===== src/rtl/cpu_types_pkg.sv =====
// Shared CPU types for the branch-resolve controller: the tracked-branch record,
// the controller state encoding and the mispredict test.
package cpu_types_pkg;

    typedef logic [31:0] word_t;

    typedef struct packed {
        logic       pred_taken;
        word_t      pred_target;
        word_t      npc;
        logic [1:0] index;
    } br_rec_t;

    typedef enum logic {
        RUN   = 1'b0,
        FLUSH = 1'b1
    } brc_state_t;

    // A taken branch is only correct when the predicted target matches exactly.
    function automatic logic br_mispredict(input br_rec_t rec, input logic taken,
                                           input word_t target);
        return (rec.pred_taken != taken) || (taken && (rec.pred_target != target));
    endfunction

endpackage


===== src/rtl/br_track_fifo.sv =====
// In-order queue of in-flight branch records; accepts a push while full when a
// pop happens in the same cycle. Clear wins over push and pop.
module br_track_fifo
    import cpu_types_pkg::*;
#(
    parameter int DEPTH = 4
) (
    input  logic    i_clk,
    input  logic    i_rst_n,
    input  logic    i_push,
    input  br_rec_t i_push_data,
    input  logic    i_pop,
    input  logic    i_clear,
    output br_rec_t o_head,
    output logic    o_full,
    output logic    o_empty
);

    localparam int AW = $clog2(DEPTH);
    localparam logic [AW:0] PTR_ONE = {{AW{1'b0}}, 1'b1};

    logic [AW:0] r_wr_ptr;
    logic [AW:0] r_rd_ptr;
    br_rec_t     r_mem [DEPTH];

    always_ff @(posedge i_clk or negedge i_rst_n) begin
        if (!i_rst_n) begin
            r_wr_ptr <= '0;
            r_rd_ptr <= '0;
        end else if (i_clear) begin
            r_wr_ptr <= '0;
            r_rd_ptr <= '0;
        end else begin
            if (i_push) r_wr_ptr <= r_wr_ptr + PTR_ONE;
            if (i_pop)  r_rd_ptr <= r_rd_ptr + PTR_ONE;
        end
    end

    always_ff @(posedge i_clk) begin
        if (i_push && !i_clear) r_mem[r_wr_ptr[AW-1:0]] <= i_push_data;
    end

    assign o_head  = r_mem[r_rd_ptr[AW-1:0]];
    assign o_empty = (r_wr_ptr == r_rd_ptr);
    assign o_full  = (r_wr_ptr[AW] != r_rd_ptr[AW]) &&
                     (r_wr_ptr[AW-1:0] == r_rd_ptr[AW-1:0]);

endmodule


===== src/rtl/br_resolve_ctrl.sv =====
// Branch-predictor resolve controller: tracks predictions, issues predictor
// updates and flush/redirect on mispredict. Optional stats: BR_RESOLVE_STATS_EN.
module br_resolve_ctrl
    import cpu_types_pkg::*;
#(
    parameter int DEPTH        = 4,
    parameter int FLUSH_CYCLES = 2
) (
    input  logic        CLK,
    input  logic        nRST,
    input  logic        if_push,
    input  logic        if_pred_taken,
    input  logic [31:0] if_pred_target,
    input  logic [31:0] if_npc,
    input  logic [1:0]  if_index,
    input  logic        ex_resolve,
    input  logic        ex_taken,
    input  logic [31:0] ex_target,
    output logic        upd_en,
    output logic        upd_taken,
    output logic [31:0] upd_target,
    output logic [1:0]  upd_index,
    output logic        upd_correct,
    output logic        flush,
    output logic [31:0] redirect_pc,
    output logic        fetch_stall,
    output logic        proto_err
`ifdef BR_RESOLVE_STATS_EN
    ,
    output logic [31:0] stat_resolved,
    output logic [31:0] stat_mispred
`endif
);

    localparam int CW = (FLUSH_CYCLES > 1) ? $clog2(FLUSH_CYCLES) : 1;

    brc_state_t  r_state;
    logic [CW-1:0] r_flush_cnt;

    br_rec_t w_head;
    br_rec_t w_push_rec;
    logic    w_full;
    logic    w_empty;
    logic    w_run;
    logic    w_pop;
    logic    w_push;
    logic    w_mispred;
    logic    w_mis_pop;
    logic    w_err;

    assign w_run      = (r_state == RUN);
    assign w_pop      = ex_resolve && !w_empty && w_run;
    assign w_err      = ex_resolve && w_empty && w_run;
    assign w_mispred  = br_mispredict(w_head, ex_taken, ex_target);
    assign w_mis_pop  = w_pop && w_mispred;
    // A mispredict clears the queue on this edge, so a same-cycle push is discarded.
    assign w_push     = if_push && w_run && (!w_full || w_pop) && !w_mis_pop;
    assign w_push_rec = '{pred_taken:  if_pred_taken,
                          pred_target: if_pred_target,
                          npc:         if_npc,
                          index:       if_index};

    assign fetch_stall = w_full || !w_run;

    br_track_fifo #(
        .DEPTH(DEPTH)
    ) u_fifo (
        .i_clk       (CLK),
        .i_rst_n     (nRST),
        .i_push      (w_push),
        .i_push_data (w_push_rec),
        .i_pop       (w_pop),
        .i_clear     (w_mis_pop),
        .o_head      (w_head),
        .o_full      (w_full),
        .o_empty     (w_empty)
    );

    always_ff @(posedge CLK or negedge nRST) begin
        if (!nRST) begin
            r_state     <= RUN;
            r_flush_cnt <= '0;
            upd_en      <= 1'b0;
            upd_taken   <= 1'b0;
            upd_target  <= '0;
            upd_index   <= '0;
            upd_correct <= 1'b0;
            flush       <= 1'b0;
            redirect_pc <= '0;
            proto_err   <= 1'b0;
        end else begin
            upd_en      <= w_pop;
            upd_taken   <= w_pop && ex_taken;
            upd_index   <= w_pop ? w_head.index : '0;
            upd_target  <= !w_pop ? '0 : (ex_taken ? ex_target : w_head.pred_target);
            upd_correct <= w_pop && !w_mispred;
            flush       <= w_mis_pop;
            redirect_pc <= !w_mis_pop ? '0 : (ex_taken ? ex_target : w_head.npc);
            if (w_err) proto_err <= 1'b1;

            case (r_state)
                RUN: begin
                    if (w_mis_pop) begin
                        r_state     <= FLUSH;
                        r_flush_cnt <= CW'(FLUSH_CYCLES - 1);
                    end
                end
                FLUSH: begin
                    if (r_flush_cnt == '0) r_state <= RUN;
                    else r_flush_cnt <= r_flush_cnt - CW'(1);
                end
                default: r_state <= RUN;
            endcase
        end
    end

`ifdef BR_RESOLVE_STATS_EN
    always_ff @(posedge CLK or negedge nRST) begin
        if (!nRST) begin
            stat_resolved <= '0;
            stat_mispred  <= '0;
        end else if (upd_en) begin
            if (stat_resolved != '1) stat_resolved <= stat_resolved + 32'd1;
            if (!upd_correct && stat_mispred != '1) stat_mispred <= stat_mispred + 32'd1;
        end
    end
`endif

endmodule


===== config.mk =====
export PLATFORM = asap7
export DESIGN_NAME = br_resolve_ctrl
export DESIGN_NICKNAME = d
export VERILOG_FILES = /design/src/rtl/cpu_types_pkg.sv /design/src/rtl/br_track_fifo.sv /design/src/rtl/br_resolve_ctrl.sv
export SDC_FILE = /design/constraint.sdc
export NUM_CORES = 1
export LEC_CHECK = 0
export ABC_AREA = 1
export ABC_CLOCK_PERIOD_IN_PS = 360
export BUFFER_PORTS_ARGS = -buffer_cell BUFx2_ASAP7_75t_R
export CORE_AREA = 1 1 25.8 26
export CORNER = BC
export DETAILED_ROUTE_END_ITERATION = 16
export DIE_AREA = 0 0 26.8 27
export GPL_ROUTABILITY_DRIVEN = 1
export HOLD_SLACK_MARGIN = 8.0
export PLACE_DENSITY = 0.8
export SLEW_MARGIN = 25
export SYNTH_ARGS = -nofsm -noshare
export SYNTH_HDL_FRONTEND = slang
export SYNTH_SLANG_ARGS = --single-unit

===== constraint.sdc =====
# times in ps, capacitances in fF
create_clock -name CLK -period 360 [get_ports CLK]
set_clock_uncertainty 20 [all_clocks]
set_input_delay 72 -clock CLK [delete_from_list [all_inputs] [get_ports CLK]]
set_output_delay 72 -clock CLK [all_outputs]
set_load 5 [all_outputs]

Yosys cells after proc, flatten, opt, wreduce, memory -nomap -nowiden. Memory sizes are Yosys's and may differ from the RTL's. Index checks and enable logic that the tools add are counted.

Register bits after elaboration: 79. Memories kept: 1. Latch bits: 0. Input port bits: 104. Output and inout bits: 72. Memory bits (read-only): 0. Bits in writable memories: 268. Word-level logic and storage cells: 62.

Mux-type cells: 17. Equal/unequal tests: 6. $mul: 0. Magnitude comparators: 0. Shifts and indexed selects: 0. Reductions and logical operators: 22. Bitwise gates (word level): 1. Div/mod/pow operators: 0. $add $sub $neg: 3.

Memories: u_fifo.r_mem (words 4, width 67, rd ports 1, clocked after Yosys merged registers in 0, write ports 1, RTL line br_track_fifo.sv:24) `br_rec_t r_mem [DEPTH];`.

Operator list (count): 32-bit two-way mux (4); 32-bit != test (1); 1-bit logical AND (13); 3-bit two-way mux (4); 3-bit by 1-bit adder with 3-bit output, second input constant (2); 1-bit two-way mux (6); 1-bit logical NOT (4); 1-bit case mux with 2 select lines (2); 2-bit nonzero test (2); 3-bit equality test (1); 1-bit logical OR (3); 2-bit equality test (1); 2-bit two-way mux (1); 1-bit != test (2); 2-bit by 1-bit != test with 1-bit output, second input constant (1); 1-bit inverter (1); 1-bit subtractor, second input constant (1).

Depth between registers and ports, before layout. Gate-level depths: netlist of the first run.

Depth in word-level cells: 10. Gate-level depth with buffers: 20. Depth with buffers taken out: 15.

Hierarchy. A second synthesis of the first run with hierarchy kept.

Cells, all modules: 2130. Area total of the unflattened synthesis: 284.966 um^2.

Modules (own cells, without submodules): br_track_fifo (instances 1, seq. area each 80.423 um^2, area each 220.654 um^2, cells an instance 1718); br_resolve_ctrl (instances 1, seq. area each 27.673 um^2, area each 64.312 um^2, cells an instance 412).

Worst setup path before layout of the first run. OpenSTA, ideal clock, no wires.

Path type: reg-to-reg. Start point: register u_fifo.r_rd_ptr[0]. End point: memory u_fifo.r_mem[0][26] (netlist bit). Buffers on the path: 6. Cell stages (with the launch flop): 17. Period minus slack after synthesis: 332.6 ps. Setup slack: 27.4 ps. Required time: 324.7 ps. Arrival: 297.4 ps. Library setup time: 15.3 ps. Path through: DFFASRHQNx1 BUFx6f BUFx6f BUFx3 NOR2x1 OAI22x1 XNOR2x2 NAND3x1 NOR2x1 NAND2x1 OAI21x1 OAI21x1 BUFx3 BUFx4f BUFx2 OAI21x1 NAND2x1.

Longest elaborated chain between the ends: 10. Elaborated cells between the ends (all ways): 20. Those cells by class: 4 x eq/ne; 2 x mux; 13 x reduce/logical; 1 x memory.

Ends and longest elaborated chain: from (decl) (RTL line br_track_fifo.sv:23) `logic [AW:0] r_rd_ptr;`; from (signal assigned) (RTL line br_track_fifo.sv:35) `if (i_pop) r_rd_ptr <= r_rd_ptr + PTR_ONE;`; memory read 4 x 67 bit or 3-bit equality test (tied branches); 32-bit != test or 1-bit logical NOT (tied branches) (RTL line cpu_types_pkg.sv:22, br_resolve_ctrl.sv:52); 1-bit logical AND, on equally long branches (RTL line cpu_types_pkg.sv:22, br_resolve_ctrl.sv:52); 1-bit logical OR or 1-bit logical AND (tied branches) (RTL line cpu_types_pkg.sv:22, br_resolve_ctrl.sv:52); 1-bit logical AND or 1-bit logical OR (tied branches) (RTL line br_resolve_ctrl.sv:55, br_resolve_ctrl.sv:57); 1-bit logical NOT or 1-bit logical AND (tied branches) (RTL line br_track_fifo.sv:40, br_resolve_ctrl.sv:57); 1-bit logical AND (RTL line br_resolve_ctrl.sv:57) `assign w_push = if_push && w_run && (!w_full || w_pop) && !w_mis_pop;`; 1-bit logical AND (*) (RTL line br_track_fifo.sv:40) `if (i_push && !i_clear) r_mem[r_wr_ptr[AW-1:0]] <= i_push_data;`; 1-bit two-way mux (*) (RTL line br_track_fifo.sv:40); 1-bit two-way mux (implied by the code) (*) (RTL line br_track_fifo.sv:40); to (decl) (RTL line br_track_fifo.sv:24).

Every way passes the cells marked *; elsewhere a longest branch is shown, timed or not.

Final worst setup path of the first run.
Start point: register u_fifo.r_rd_ptr[0]. End point: memory u_fifo.r_mem[1][32] (netlist bit).

Same word-level chain as after synthesis.

==> results of run 1 <==
[cell usage in the layout, fill, tap and decap left out, types with 2 or more instances in the layout]
cell type / instances
OAI21x1: 236
NOR2x2: 9
NAND2x2: 22
AND2x2: 8
AND3x1: 11
BUFx4f: 3
XOR2x2: 6
INVx6: 2
XNOR2x2: 8
INVx1: 425
BUFx6f: 53
INVx3: 5
BUFx24: 3
AOI21x1: 274
BUFx12f: 21
INVx2: 2
BUFx8: 3
NAND3x1: 137
DFFHQNx1: 268
NOR2x1: 110
DFFASRHQNx1: 79
AO21x1: 222
OA21x2: 22
OAI22x1: 2
BUFx12: 2
AND3x2: 2
BUFx3: 123
TIEHIx1: 79
NOR3x1: 13
BUFx2: 265
BUFx4: 4
NAND2x1: 373
NAND3x2: 4
BUFx16f: 18
AND2x4: 2
[worst reg2reg max path, delay by kind of cell, from the launching register on]
kind,cells,stage delay (ps)
flops,1,46
buf+inv,5,92
simple gates,8,145
compound gates,4,70
[worst max-delay path by stage]
stage / slack (ps) / end / cells past startpoint / from
final: -16 / u_fifo.r_mem[1][32] / 17 / u_fifo.r_rd_ptr[0]
after global routing: -29 / u_fifo.r_mem[0][20] / 17 / u_fifo.r_rd_ptr[0]
after CTS: -2 / u_fifo.r_rd_ptr[1] / 16 / u_fifo.r_rd_ptr[0]
after detailed placement: -10 / redirect_pc[22] / 16 / u_fifo.r_rd_ptr[0]
after global placement: -5 / redirect_pc[24] / 16 / u_fifo.r_rd_ptr[0]
after floorplan: 27 / u_fifo.r_mem[0][26] / 16 / u_fifo.r_rd_ptr[0]
[stage by stage]
step | instance area (µm²) | utilization [%] | hold slack, ps
global route | 347.4 | 56.54 | 7.745
finish | 347.4 | 56.54 | 7.551
CTS | 342.4 | 55.73 | 8.612
detailed placement | 324.7 | 52.86 | 18.56
floorplan | 302.2 | - | 15.83
global placement | 324.7 | 52.86 | 17.64
[cell type report]
cell class	instances	area, µm²	share of cell area (%)
Clock buffer	28	7.567	2.178
Clock inverter	7	0.9185	0.2644
Inverter	430	18.95	5.457
Multi-Input combinational cell	1465	158.4	45.61
Sequential cell	347	108.1	31.12
Tap cell	184	5.365	1.545
Tie cell	79	3.455	0.9948
Timing Repair Buffer	467	44.59	12.84
[cells by family after synthesis]
group / share of synthesized area [%]
AOI/OAI and AO/OA: 27.42
xor gates and xnor gates: 0.7515
buffers and inverters: 11.58
DFF: 36.18
other: 0.01464
and+or+nand+nor: 24.05
[layer usage]
layer / up-vias / part of all wire (%)
M7: - / 0.097
M6: 2 / 0
M2: 11890 / 33
M4: 179 / 11
M1: 8292 / -
M3: 1399 / 53
M5: 2 / 3.0
[what timing repair did]
| item | in CTS | in global routing |
|---|---|---|
| setup endpoints to repair | 166 | 304 |
| gates resized for setup | 33 | 54 |
| hold endpoints to repair | 298 | 0 |
| gates cloned | 3 | 5 |
| pin swaps | 12 | 4 |
| hold buffers | 87 | 0 |
| setup buffers | 10 | 11 |
[power by group through the flow]
stage / Clock [mW] / Combinational, mW / Sequential [mW]
after floorplan: 0 / 4.70 / 2.95
after global placement: 0 / 5.53 / 2.99
after detailed placement: 0 / 5.62 / 3.01
after CTS: 1.16 / 5.77 / 2.96
after global routing: 1.20 / 6.20 / 2.99
final: 1.16 / 5.97 / 2.96
[sequential cells by signal, indices dropped and copies added (netlist names)]
signal           flops
u_fifo.r_mem       268
redirect_pc         32
upd_target          32
u_fifo.r_rd_ptr      3
u_fifo.r_wr_ptr      3
upd_index            2
flush                1
proto_err            1
r_flush_cnt          1
r_state              1
upd_correct          1
upd_en               1
upd_taken            1
==> results.sh, run 1 <==
export IMPL_drv_cap=0
export IMPL_report_final_slew_viol_count=0
export IMPL_busiest_layer="M2"
export IMPL_p_seq_share_pct=29.3
export IMPL_die_h_um=27
export IMPL_grt_usage_pct=11.74
export IMPL_r2r_cells=17
export IMPL_period_needed_ps=376.2
export IMPL_share_comb_of_total_power_pct=59.1
export IMPL_syn_inst=2418
export IMPL_async_flop_share_pct=22.77
export IMPL_wirelength_m2_um=2403
export IMPL_holdCritPathClass="in -> reg"
export IMPL_grtUsagem4_pct=1.797
export IMPL_clk_path_buf_depth=3
export IMPL_post_drt_wl_per_cell_um=2.410
export IMPL_ys_types=33
export IMPL_holdPathStages=3
export IMPL_core_um2=614.3
export IMPL_cts_sinks=347
export IMPL_critPathLaunchType="flip-flop"
export IMPL_synth_top_area_share_pct=26.16
export IMPL_fin_cells=3007
export IMPL_crit_path_end_kind="flip-flop"
export IMPL_gp_congestion=0.5873
export IMPL_pre_cts_slack_ps=-10.12
export IMPL_ys_seq_area_share_pct=36.18
export IMPL_yosysMostFrequentCell="INVx1"
export IMPL_io_buffer_count=175
export IMPL_dpl_cell_count=2856
export IMPL_fillers=3071
export IMPL_cts_buffers=20
export IMPL_p_sw_mw=4.554
export IMPL_fp_row_count=92
export IMPL_vias=21770
export IMPL_p_int_mw=5.547
export IMPL_drcViolationCount=0
export IMPL_die_width_um=26.80
export IMPL_use_m2_pct=26.34
export IMPL_arrival_ps=420
export IMPL_tns_ps=-1363
export IMPL_clkPwrFrac_pct=11.5
export IMPL_grt_max_degree=70
export IMPL_dieArea_um2=723.6
export IMPL_slew_headroom_pct=16.87
export IMPL_yosysTopAreaCell="DFFHQNx1"
export IMPL_synth_area_leaders="DFFHQNx1 (26%), NAND2x1 (12%), AOI21x1 (11%), DFFASRHQNx1 (10%), OAI21x1 (9.2%)"
export IMPL_wl_m3_um=3813
export IMPL_ant_nets=0
export IMPL_hp_start="ex_target[20]"
export IMPL_violations="setup timing"
export IMPL_detail_route_vias_per_cell=7.239
export IMPL_crit_fanout=21
export IMPL_clk_pin_slew_ps=19
export IMPL_peakVddDrop_uv=13590
export IMPL_power_leakage_nw=197.3
export IMPL_grt_setup_unrepaired="true"
export IMPL_reg2reg_to="u_fifo.r_mem[1][32]"
export IMPL_io_pins=176
export IMPL_crit_chain="BUFx6f > INVx4 > BUFx12f > NAND2x2 > AOI21x1 > OAI21x1 > NAND2x1 > NAND3x1 > NOR2x1 > NAND2x1 > NOR2x1 > AOI21x1 > AOI21x1 > BUFx3 > BUFx12f > NAND3x1 > NAND2x1"
export IMPL_wirelength_um=7248
export IMPL_htree_levels=1
export IMPL_swShare_pct=45.09
export IMPL_crit_family="simple AND/OR/NAND/NOR gates"
export IMPL_powerDensity_nw_per_um2=29080
export IMPL_fmax_ghz=2.658
export IMPL_area_delta_synth_final_pct=16.27
export IMPL_grt_first_pass_wirelength_um=10950
export IMPL_antennaDiodeCount=0
export IMPL_yosys_top_cells_count="INVx1 (427), NAND2x1 (393), AOI21x1 (274)"
export IMPL_grt_ovfl_total=0
export IMPL_worstMarginPinSlew_ps=266.0
export IMPL_yosysWarnings=1
export IMPL_start_util_pct=48.63
export IMPL_status="finished with violations"
export IMPL_crit_buf_inv=5
export IMPL_hold_viol=0
export IMPL_ys_ff_latch=347
export IMPL_drt_iter0_drc=390
export IMPL_clk_latency_ps=71
export IMPL_timing_reg2reg_setup_slack_ps=-16
export IMPL_min_to="redirect_pc[20]"
export IMPL_power_mw=10.10
export IMPL_dr_pass1_iters=4
export IMPL_worst_ep_required_time_ps=404
export IMPL_place_hpwl_um=5118
export IMPL_avgSynthCellArea_um2=0.1236
export IMPL_wl_m4_um=801
export IMPL_nNetsFinal=2914
export IMPL_root_buffer="BUFx8"
export IMPL_grt_util_m3_pct=26.05
export IMPL_synth_main_ff_cell="DFFHQNx1"
export IMPL_setup_violations=239
export IMPL_fin_ws_ps=-16.17
export IMPL_cts_tree="built"
export IMPL_reg2reg_from="u_fifo.r_rd_ptr[0]"
export IMPL_path_class="reg -> reg"
export IMPL_drive_above_1_share_pct=20.94
export IMPL_syn_area_um2=298.8
export IMPL_cpMaxStageDelayCell="DFFASRHQNx1"
export IMPL_crit_path_max_incr_delay_ps=46
export IMPL_finalCritPeriodShare_pct=104.5
export IMPL_first_global_vias=20580
Note: power is estimated with default switching activity, not from simulation.
==> inputs of run 2 (changes only) <==
--- a/config.mk
+++ b/config.mk
@@ -7,14 +7,16 @@
 export LEC_CHECK = 0
 export ABC_AREA = 1
 export ABC_CLOCK_PERIOD_IN_PS = 360
-export BUFFER_PORTS_ARGS = -buffer_cell BUFx2_ASAP7_75t_R
-export CORE_AREA = 1 1 25.8 26
+export BUFFER_PORTS_ARGS = -buffer_cell BUFx4_ASAP7_75t_R
+export CELL_PAD_IN_SITES_DETAIL_PLACEMENT = 1
+export CELL_PAD_IN_SITES_GLOBAL_PLACEMENT = 1
+export CORE_AREA = 1 1 26.1 26.3
 export CORNER = BC
 export DETAILED_ROUTE_END_ITERATION = 16
-export DIE_AREA = 0 0 26.8 27
+export DIE_AREA = 0 0 27.1 27.3
 export GPL_ROUTABILITY_DRIVEN = 1
 export HOLD_SLACK_MARGIN = 8.0
-export PLACE_DENSITY = 0.8
+export PLACE_DENSITY = 0.92
 export SLEW_MARGIN = 25
 export SYNTH_ARGS = -nofsm -noshare
 export SYNTH_HDL_FRONTEND = slang
==> constraint.sdc (replaced) <==
# times in ps, capacitances in fF
create_clock -name CLK -period 360 [get_ports CLK]
set_clock_uncertainty 20 [all_clocks]
set_input_delay 72 -clock CLK [delete_from_list [all_inputs] [get_ports CLK]]
set_output_delay 72 -clock CLK [all_outputs]
set_load 2 [all_outputs]
==> run 2 against run 1 <==
- the flow still finishes with violations (setup timing)
- routed wire length up 12%
- core utilization down 0.69 points
- combinational power up 0.7%
- setup slack better by 3.0 ps
- critical endpoint is now u_fifo.r_mem[3][42]
- flip-flop and latch count unchanged
- sequential power about the same
- via count up 2.0%
- global-route usage up 0.95 points
- register-to-register slack better by 3 ps
==> results.sh, run 2 (synthesis results as in run 1) <==
export IMPL_status="finished with violations"
export IMPL_violations="setup timing"
export IMPL_layout_common_cells="INVx1 (425), NAND2x1 (375), AOI21x1 (274)"
export IMPL_fin_ws_ps=-13.12
export IMPL_gp_congestion=0.5785
export IMPL_final_cell_area_um2=351.4
export IMPL_cpMaxStageDelayCell="DFFASRHQNx1"
export IMPL_ant_nets=0
export IMPL_finalCritPeriodShare_pct=103.6
export IMPL_drv_cap=0
export IMPL_critPathLaunchType="flip-flop"
export IMPL_dr_pass1_iters=5
export IMPL_first_global_vias=21640
export IMPL_clk_latency_ps=71
export IMPL_drcViolationCount=0
export IMPL_period_needed_ps=373.1
export IMPL_setup_violations=256
export IMPL_io_pins=176
export IMPL_powerDensity_nw_per_um2=29070
export IMPL_slew_headroom_pct=24.53
export IMPL_largest_reg_flops=268
export IMPL_grt_first_pass_wirelength_um=11850
export IMPL_worst_ep_required_time_ps=398
export IMPL_crit_path_end_kind="flip-flop"
export IMPL_io_buffer_count=175
export IMPL_root_buffer="BUFx8"
export IMPL_p_int_mw=5.667
export IMPL_path_class="reg -> reg"
export IMPL_grt_usage_pct=12.69
export IMPL_layout_commonest_cell="INVx1"
export IMPL_crit_family="simple AND/OR/NAND/NOR gates"
export IMPL_share_comb_of_total_power_pct=58.8
export IMPL_clk_path_buf_depth=3
export IMPL_final_util_pct=55.85
export IMPL_cpMostUsedCell="NAND2x1"
export IMPL_p_sw_mw=4.547
export IMPL_cts_buffers=20
export IMPL_crit_path_max_incr_delay_ps=43
export IMPL_crit_chain="BUFx6f > BUFx12f > BUFx4f > NOR2x1 > OAI21x1 > NAND2x1 > XNOR2x2 > NAND2x1 > NOR2x1 > NAND2x1 > NOR2x1 > AOI21x1 > NAND2x2 > BUFx3 > BUFx6f > AO21x1 > NAND2x1"
export IMPL_nNetsFinal=2888
export IMPL_die_width_um=27.10
export IMPL_cts_tree="built"
export IMPL_start_util_pct=47.49
export IMPL_holdCritPathClass="in -> async"
export IMPL_place_hpwl_um=5593
export IMPL_antennaDiodeCount=0
export IMPL_fmax_ghz=2.680
export IMPL_core_um2=629.2
export IMPL_wirelength_um=8092
export IMPL_dieArea_um2=739.8
export IMPL_power_mw=10.21
export IMPL_fp_row_count=93
export IMPL_grt_max_degree=80
export IMPL_clk_pin_slew_ps=16
export IMPL_peakVddDrop_uv=12840
export IMPL_post_drt_wl_per_cell_um=2.712
export IMPL_hold_viol=0
export IMPL_layout_area_seq_um2=108.1
export IMPL_grt_setup_unrepaired="true"
export IMPL_cts_sinks=347
export IMPL_grt_ovfl_total=0
export IMPL_vias=22200
export IMPL_p_seq_share_pct=29.2
export IMPL_power_leakage_nw=203.5
export IMPL_worstMarginPinSlew_ps=241.5
export IMPL_htree_levels=1
export IMPL_detail_route_vias_per_cell=7.440
export IMPL_placedInstanceArea_um2=328.3
export IMPL_swShare_pct=44.52
export IMPL_drt_iter0_drc=312
export IMPL_clkPwrFrac_pct=12.0
export IMPL_die_h_um=27.30
export IMPL_arrival_ps=411
export IMPL_multi_input_area_um2=158.1
export IMPL_fillers=4379
export IMPL_area_delta_synth_final_pct=17.61
export IMPL_crit_fanout=10
export IMPL_crit_buf_inv=5
export IMPL_report_final_slew_viol_count=0
export IMPL_drive_above_1_share_pct=20.19
## run 2: changes by cell type in the layout (fill, tap and decap cells not counted), moves of 3 or more
cell     previous run  this run
BUFx2             265        75
BUFx3             123        98
BUFx4               4       174
BUFx4f              3         7
BUFx6f             53        68
NAND2x2            22        19
## run 2: final timing paths
| check | start | end | cells past startpoint | slack [ps] |
|---|---|---|---|---|
| worst max-delay path | u_fifo.r_rd_ptr[0] | u_fifo.r_mem[3][42] | 17 | -13 |
| worst min-delay path | nRST | redirect_pc[20] | 2 | 3 |
| worst max register to register | u_fifo.r_rd_ptr[0] | u_fifo.r_mem[3][42] | 17 | -13 |
| worst min register to register | r_flush_cnt | r_state | 1 | 18 |
| max in group asynchronous | nRST | upd_target[4] | 2 | 237 |
| min in group CLK | ex_target[12] | redirect_pc[12] | 3 | 12 |
## run 2: power groups by stage
stage / sequential, mW / clock [mW] / combinational (mW)
after floorplan: 2.95 / 0 / 4.59
after global placement: 3.00 / 0 / 5.46
after detailed placement: 3.02 / 0 / 5.59
after CTS: 2.97 / 1.23 / 5.64
after global routing: 3.01 / 1.27 / 6.22
final: 2.98 / 1.23 / 6.01
## run 2: what timing repair did
action,in CTS,in global routing
setup buffers,1,30
gates cloned,0,4
endpoints found under the setup margin,163,296
hold buffers,75,0
hold endpoints to repair,274,0
pin swaps,0,47
resized for setup,0,92
## run 2: routing by layer
metal / track usage [%] / vias up / part of all wire (%) / wire, µm
M1: - / 8241 / - / -
M2: 26.76 / 12470 / 33 / 2631
M3: 29.91 / 1320 / 55 / 4455
M4: 2.037 / 168 / 9.8 / 794
M5: 2.126 / 3 / 2.6 / 207
M6: 0 / 0 / 0.037 / 3
M7: 0 / - / 0 / 0
## run 2: per-stage QoR
step / setup slack, ps / setup TNS (ps) / hold WS, ps / std cells
global route: -21.32 / -3876 / 7.397 / 2984
floorplan: 27.37 / 0 / 15.83 / 2496
finish: -13.12 / -1401 / 3.071 / 2984
global placement: -0.3824 / -0.6770 / 18.29 / 2838
CTS: 0.6217 / 0 / 8.788 / 2950
detailed placement: -7.278 / -289.3 / 18.47 / 2838
## run 2: layout make-up
type,instances,area share [%]
tie,79,0.9834
inverter,430,5.465
multi-input combinational,1464,45.01
timing repair buffer,442,13.67
tap,186,1.544
sequential,347,30.76
clock inverter,7,0.1743
clock buffer,29,2.390
